==> src/rtl/muldiv_seq.sv <==
// muldiv_seq: iterative MIPS multiply/divide unit owning the HI/LO register pair
module muldiv_seq #(
    parameter int WIDTH = 32
) (
    input  logic             clk,
    input  logic             rst,
    input  logic             start,
    input  logic [2:0]       op,
    input  logic [WIDTH-1:0] opa,
    input  logic [WIDTH-1:0] opb,
    input  logic             rd_hilo,
    output logic             busy,
    output logic             stall,
    output logic             done,
    output logic [WIDTH-1:0] hi_data,
    output logic [WIDTH-1:0] lo_data
);
    localparam int CW = $clog2(WIDTH + 1);

    typedef enum logic [1:0] {IDLE, CALC, FIX} state_t;

    state_t               state_q, state_d;
    logic [CW-1:0]        count_q, count_d;
    logic [WIDTH-1:0]     hi_q, hi_d, lo_q, lo_d;
    logic [WIDTH-1:0]     x_q, x_d;
    logic [2*WIDTH-1:0]   p_q, p_d;
    logic                 is_div_q, is_div_d;
    logic                 neg_q, neg_d;
    logic                 neg_rem_q, neg_rem_d;
    logic                 div0_q, div0_d;
    logic                 done_q, done_d;

    logic                 sgn, is_md, op_div;
    logic [WIDTH-1:0]     mag_a, mag_b;
    logic [WIDTH:0]       mul_sum, div_sh;
    logic                 div_ge;
    logic [WIDTH-1:0]     div_rem, quo_s, rem_s;
    logic [2*WIDTH-1:0]   prod_s;

    // x_q holds the multiplicand (mul) or divisor (div); p_q is the product
    // accumulator for mul, and {remainder, dividend/quotient} for div.
    assign sgn     = (op == 3'd1) || (op == 3'd3);
    assign op_div  = (op == 3'd3) || (op == 3'd4);
    assign is_md   = start && (op >= 3'd1) && (op <= 3'd4);
    assign mag_a   = (sgn && opa[WIDTH-1]) ? -opa : opa;
    assign mag_b   = (sgn && opb[WIDTH-1]) ? -opb : opb;
    assign mul_sum = {1'b0, p_q[2*WIDTH-1:WIDTH]} + (p_q[0] ? {1'b0, x_q} : {(WIDTH+1){1'b0}});
    assign div_sh  = {p_q[2*WIDTH-1:WIDTH], p_q[WIDTH-1]};
    assign div_ge  = div_sh >= {1'b0, x_q};
    assign div_rem = div_ge ? WIDTH'(div_sh - {1'b0, x_q}) : div_sh[WIDTH-1:0];
    assign prod_s  = neg_q ? -p_q : p_q;
    assign quo_s   = neg_q ? -p_q[WIDTH-1:0] : p_q[WIDTH-1:0];
    assign rem_s   = neg_rem_q ? -p_q[2*WIDTH-1:WIDTH] : p_q[2*WIDTH-1:WIDTH];

    assign busy    = state_q != IDLE;
    assign stall   = busy && (rd_hilo || start);
    assign done    = done_q;
    assign hi_data = hi_q;
    assign lo_data = lo_q;

    // Next-state: accept ops in IDLE, one shift step per CALC cycle, sign fix-up and HI/LO write in FIX
    always_comb begin
        state_d   = state_q;
        count_d   = count_q;
        hi_d      = hi_q;
        lo_d      = lo_q;
        x_d       = x_q;
        p_d       = p_q;
        is_div_d  = is_div_q;
        neg_d     = neg_q;
        neg_rem_d = neg_rem_q;
        div0_d    = div0_q;
        done_d    = 1'b0;
        case (state_q)
            IDLE: begin
                if (is_md) begin
                    state_d   = CALC;
                    count_d   = '0;
                    is_div_d  = op_div;
                    x_d       = op_div ? mag_b : mag_a;
                    p_d       = {{WIDTH{1'b0}}, op_div ? mag_a : mag_b};
                    neg_d     = sgn && (opa[WIDTH-1] ^ opb[WIDTH-1]);
                    neg_rem_d = sgn && opa[WIDTH-1];
                    div0_d    = opb == '0;
                end else if (start && op == 3'd5) begin
                    hi_d = opa;
                end else if (start && op == 3'd6) begin
                    lo_d = opa;
                end
            end
            CALC: begin
                count_d = count_q + 1'b1;
                p_d     = is_div_q ? {div_rem, p_q[WIDTH-2:0], div_ge} : {mul_sum, p_q[WIDTH-1:1]};
                state_d = (count_q == CW'(WIDTH - 1)) ? FIX : CALC;
            end
            FIX: begin
                state_d = IDLE;
                done_d  = 1'b1;
                hi_d    = is_div_q ? rem_s : prod_s[2*WIDTH-1:WIDTH];
                lo_d    = is_div_q ? (div0_q ? {WIDTH{1'b1}} : quo_s) : prod_s[WIDTH-1:0];
            end
            default: state_d = IDLE;
        endcase
    end

    // State register; reset abandons any in-flight op and clears HI/LO
    always_ff @(posedge clk) begin
        if (rst) begin
            state_q   <= IDLE;
            count_q   <= '0;
            hi_q      <= '0;
            lo_q      <= '0;
            x_q       <= '0;
            p_q       <= '0;
            is_div_q  <= 1'b0;
            neg_q     <= 1'b0;
            neg_rem_q <= 1'b0;
            div0_q    <= 1'b0;
            done_q    <= 1'b0;
        end else begin
            state_q   <= state_d;
            count_q   <= count_d;
            hi_q      <= hi_d;
            lo_q      <= lo_d;
            x_q       <= x_d;
            p_q       <= p_d;
            is_div_q  <= is_div_d;
            neg_q     <= neg_d;
            neg_rem_q <= neg_rem_d;
            div0_q    <= div0_d;
            done_q    <= done_d;
        end
    end
endmodule

==> config.mk <==
export PLATFORM = ihp-sg13g2
export DESIGN_NAME = muldiv_seq
export DESIGN_NICKNAME = d
export VERILOG_FILES = /design/src/rtl/muldiv_seq.sv
export SDC_FILE = /design/constraint.sdc
export NUM_CORES = 1
export LEC_CHECK = 0
export ABC_AREA = 0
export BUFFER_PORTS_ARGS = -buffer_cell sg13g2_buf_1
export CAP_MARGIN = 10
export CORE_ASPECT_RATIO = 0.5
export CORE_MARGIN = 20
export CORE_UTILIZATION = 35
export CTS_CLUSTER_SIZE = 6
export DETAILED_ROUTE_END_ITERATION = 10
export SYNTH_ARGS = -nofsm -noshare
export SYNTH_HDL_FRONTEND = slang
export SYNTH_SLANG_ARGS = --single-unit
export TNS_END_PERCENT = 100
==> constraint.sdc <==
create_clock -name clk -period 2.3 [get_ports clk]
set_input_delay 0.23 -clock clk [delete_from_list [all_inputs] [get_ports clk]]
set_output_delay 0.23 -clock clk [all_outputs]
set_load 0.05 [all_outputs]
==> out/qor.txt <==
OUTCOME
------------------------------------------------------------------------------------------
Run status                                                                    complete, but fails checks
Violated checks                                                               fanout limit, setup timing

YOSYS
------------------------------------------------------------------------------------------
Synthesized cell area                                                            30500 µm²
Number of synthesis warnings                                                             1
Main synth FF type                                                            sg13g2_dfrbpq_1
Synthesized area per cell                                                         12.5 µm²
Cell count after synthesis                                                            2449
Distinct cells, synth                                                                   34
Flop and latch count out of synthesis                                                  173
Part of the Yosys area used for sequential elements                                  27.8%

CRITICAL PATH
------------------------------------------------------------------------------------------
Maximum fanout along the worst path                                                      3
Cells along the critical path                                                 or4_1 > nor4_2 > nand4_1 > or4_1 > nor4_2 > nand3_1 > nand2_2 > and4_2 > nand3_1 > nor4_2 > a21oi_2 > xnor2_1 > o21ai_1
Slowest stage cell on the critical path                                       sg13g2_or4_1
Type of destination of the critical path                                              flop
Worst setup path start                                                              p_q[0]
End point of the critical path                                                 hi_data[30]
Arrival @ worst endpoint                                                           2.60 ns
Data required time of the worst path                                               2.45 ns
R2r endpoint                                                                   hi_data[30]
Number of cells traversed by the worst register-to-register path                        13
Peak per-stage delay on the critical path                                          0.24 ns
Startpoint-to-endpoint class of the critical path                                  reg2reg
R2R Setup Slk                                                                     -0.14 ns
Family with the most delay on the worst path                                  simple AND/OR/NAND/NOR gates
Buffers & Inverters on Critical Path                                                     0
Most repeated library cell on the critical path                               sg13g2_nor4_2
RR Startpoint                                                                       p_q[0]
Critical path depth in cells                                                            13
Kind of start point of the critical path                                              flop

PLACED DESIGN
------------------------------------------------------------------------------------------
Total cell area at the placement stage                                           34100 µm²
Detail Placement HPWL                                                             71900 µm
Number of port buffers                                                                 137
Final RePlAce weighted congestion                                                    0.536

STA
------------------------------------------------------------------------------------------
Pins over their fanout limit                                                             1
Final setup violating endpoints                                                         22
Final worst slack                                                                -0.144 ns
Worst Max-Slew Pin Slew                                                           0.507 ns
Setup skew after layout                                                         0.00738 ns
Hold violation total from the final report                                               0
Post-route fraction of the period consumed by the critical path                       106%
Period minus WS final                                                              2.44 ns
FMAX                                                                               409 MHz
Slew headroom                                                                        79.8%
Number of slew-limit violations in the final report                                      0
Setup repair after global routing missed its margin                                    yes
Worst hold margin                                                                 0.258 ns

PWR
------------------------------------------------------------------------------------------
Power density over the cells                                                    284 nW/µm²
Static Leak                                                                        3.16 µW
Maximum VDD drop                                                                 0.00752 V
PnR Total Power                                                                   10700 µW

FLOORPLANNING
------------------------------------------------------------------------------------------
Total I/O pin count                                                                    138
Die boundary width                                                                  457 µm
Tap cell count                                                                           0
Vert. Die Dim                                                                       249 µm
FP Rows                                                                                 54
Die area                                                                        114000 µm²
Core ar.                                                                         85100 µm²
Starting density of the core                                                         35.8%

WORST HOLD PATH
------------------------------------------------------------------------------------------
Class of the tightest hold or removal check                                         in2reg
Origin of the worst min-delay path                                                 opa[29]
Number of cells on the worst hold path                                                   4

ROUTING
------------------------------------------------------------------------------------------
Total detailed-routing wirelength                                                 89500 µm
Via count                                                                            19222
Violation count after the first detailed-route iteration                              1369
Final routed wire length divided by cell count                                     29.2 µm
ANT nets after route                                                                     0
Pre-antenna DRT Iters                                                                    5
Post-detailed-route via-to-cell ratio                                                 6.27
DRC                                                                                      0

CLOCK NETWORK
------------------------------------------------------------------------------------------
Clock Path Buffers                                                                       3
Clock edge transition at the registers on the reported setup and hold paths        0.02 ns
TritonCTS clock tree                                                                  done
CTS root buffer                                                               sg13g2_buf_16
Clock tree sinks                                                                       173
Clock latency on the worst-skew pair                                               0.30 ns
CTS H-tree lvls                                                                          5
Number of buffers created by CTS                                                        49

CELLS AND AREA
------------------------------------------------------------------------------------------
Synth-to-layout area growth                                                          23.4%
Share of post-route cells with drive strength above 1                                7.80%
Total number of nets in the final design                                              3124
Non-Filler Cell Area, Final                                                      37600 µm²
Diodes inserted                                                                          0
Layout filler cell count                                                              5266

GLOBAL ROUTING
------------------------------------------------------------------------------------------
Number of antenna violations at the first check in global routing                        0
Pin count of the biggest net entering global routing                                    17
Via count of the first global-routing pass                                           18449
Total global-route track usage                                                       9.84%
Global-route wire length before repair                                           131000 µm
Grt total ovfl                                                                           0

RUN
------------------------------------------------------------------------------------------
Count of max-cap constraint violations                                                   0

==> registers in the layout (all words and copies together), names as in the netlist <==
signal	flops
x_q	32
done	1
hi_data	32
neg_q	1
p_q	64
count_q	6
is_div_q	1
state_q	2
neg_rem_q	1
div0_q	1
lo_data	32
==> per-layer routing <==
| metal | up-vias | global-route usage [%] | wire (µm) |
|---|---|---|---|
| Metal1 | 9454 | - | - |
| Metal2 | 8943 | 22.8 | 42400 |
| Metal3 | 806 | 16.6 | 40900 |
| Metal4 | 19 | 0.609 | 5940 |
| Metal5 | - | 0.0237 | 234 |
==> layout make-up <==
| type | instances | area (µm²) | share of cell area (%) |
|---|---|---|---|
| clock inverter | 13 | 70.8 | 0.188 |
| timing repair buffer | 703 | 5740 | 15.3 |
| multi-input combinational | 1881 | 19400 | 51.7 |
| sequential | 173 | 8500 | 22.6 |
| clock buffer | 49 | 2220 | 5.91 |
| tie | 173 | 1260 | 3.34 |
| inverter | 72 | 401 | 1.07 |
==> kinds of logic after synthesis <==
| logic type | synth area share, % |
|---|---|
| AND/OR/NAND/NOR | 26.8 |
| AO/OA/AOI/OAI | 20.2 |
| buffers and inverters | 9.49 |
| XOR/XNOR | 10.8 |
| flip-flops | 27.8 |
| multiplexers | 5.00 |
| other | 0.0238 |
==> cells in the mapped netlist, drive strengths merged (33+ instances only) <==
cell type | instances | share of area [%]
nor2b | 52 | 1.5
inv | 72 | 1.3
nand2b | 81 | 2.4
o21ai | 235 | 7.0
nor2 | 240 | 5.7
or2 | 33 | 0.98
dfrbpq | 173 | 28
nand3 | 63 | 1.9
a21oi | 190 | 5.7
a221oi | 83 | 4.0
xnor2 | 154 | 7.3
nand2 | 301 | 7.2
xor2 | 72 | 3.4
a22oi | 66 | 2.3
buf | 322 | 8.2
mux2 | 84 | 5.0
nor3 | 72 | 2.2
and2 | 35 | 1.0
==> worst min path at each step <==
stage               slack (ns)     endpoint
floorplan                 0.25   state_q[1]
global placement          0.26   state_q[1]
detailed placement        0.26   state_q[1]
CTS                       0.20  hi_data[29]
global route              0.23  hi_data[29]
finish                    0.26  hi_data[29]
==> power breakdown <==
part	switching (µW)	internal (µW)
sequential	84.0	4240
clock	1300	3100
combinational	1160	793
total	2540	8140
==> through the flow <==
| step | utilization [%] | setup TNS [ns] | setup WS [ns] | cells |
|---|---|---|---|---|
| 2_1_floorplan | - | -0.275 | -0.0755 | 2621 |
| 3_3_place_gp | 40.0 | -3.41 | -0.201 | 2936 |
| 3_5_place_dp | 40.0 | -5.07 | -0.237 | 2936 |
| 4_1_cts | 43.2 | -0.743 | -0.144 | 3028 |
| 5_1_grt | 44.2 | -7.24 | -0.316 | 3064 |
| 6_report | 44.2 | -1.55 | -0.144 | 3064 |
==> cell usage in the layout (no fill, tap or decap), drive strengths merged <==
master    n
buf     752
nand2   301
nor2    240
o21ai   235
a21oi   190
tiehi   173
dfrbpq  173
xnor2   154
inv      85
mux2     84
a221oi   83
nand2b   81
xor2     72
nor3     72
a22oi    66
nand3    63
nor2b    52
and2     35
or2      33
nor4     32
a21o     29
nand4    18
and3     11
or4      10
nand3b   10
or3       7
and4      3
==> worst reg2reg max path, stage by stage (launching register included) <==
cell,delay (ns)
sg13g2_dfrbpq_2,0.18
sg13g2_or4_1,0.23
sg13g2_nor4_2,0.12
sg13g2_nand4_1,0.17
sg13g2_or4_1,0.24
sg13g2_nor4_2,0.17
sg13g2_nand3_1,0.20
sg13g2_nand2_2,0.08
sg13g2_and4_2,0.21
sg13g2_nand3_1,0.17
sg13g2_nor4_2,0.21
sg13g2_a21oi_2,0.11
sg13g2_xnor2_1,0.11
sg13g2_o21ai_1,0.11
==> timing repair <==
action / in CTS / in global routing
setup buffers: 32 / 45
pin swaps: 19 / 85
hold buffers: 0 / 0
endpoints found under the setup margin: 43 / 66
resized for setup: 37 / 119
(Power assumes the default switching activity.)
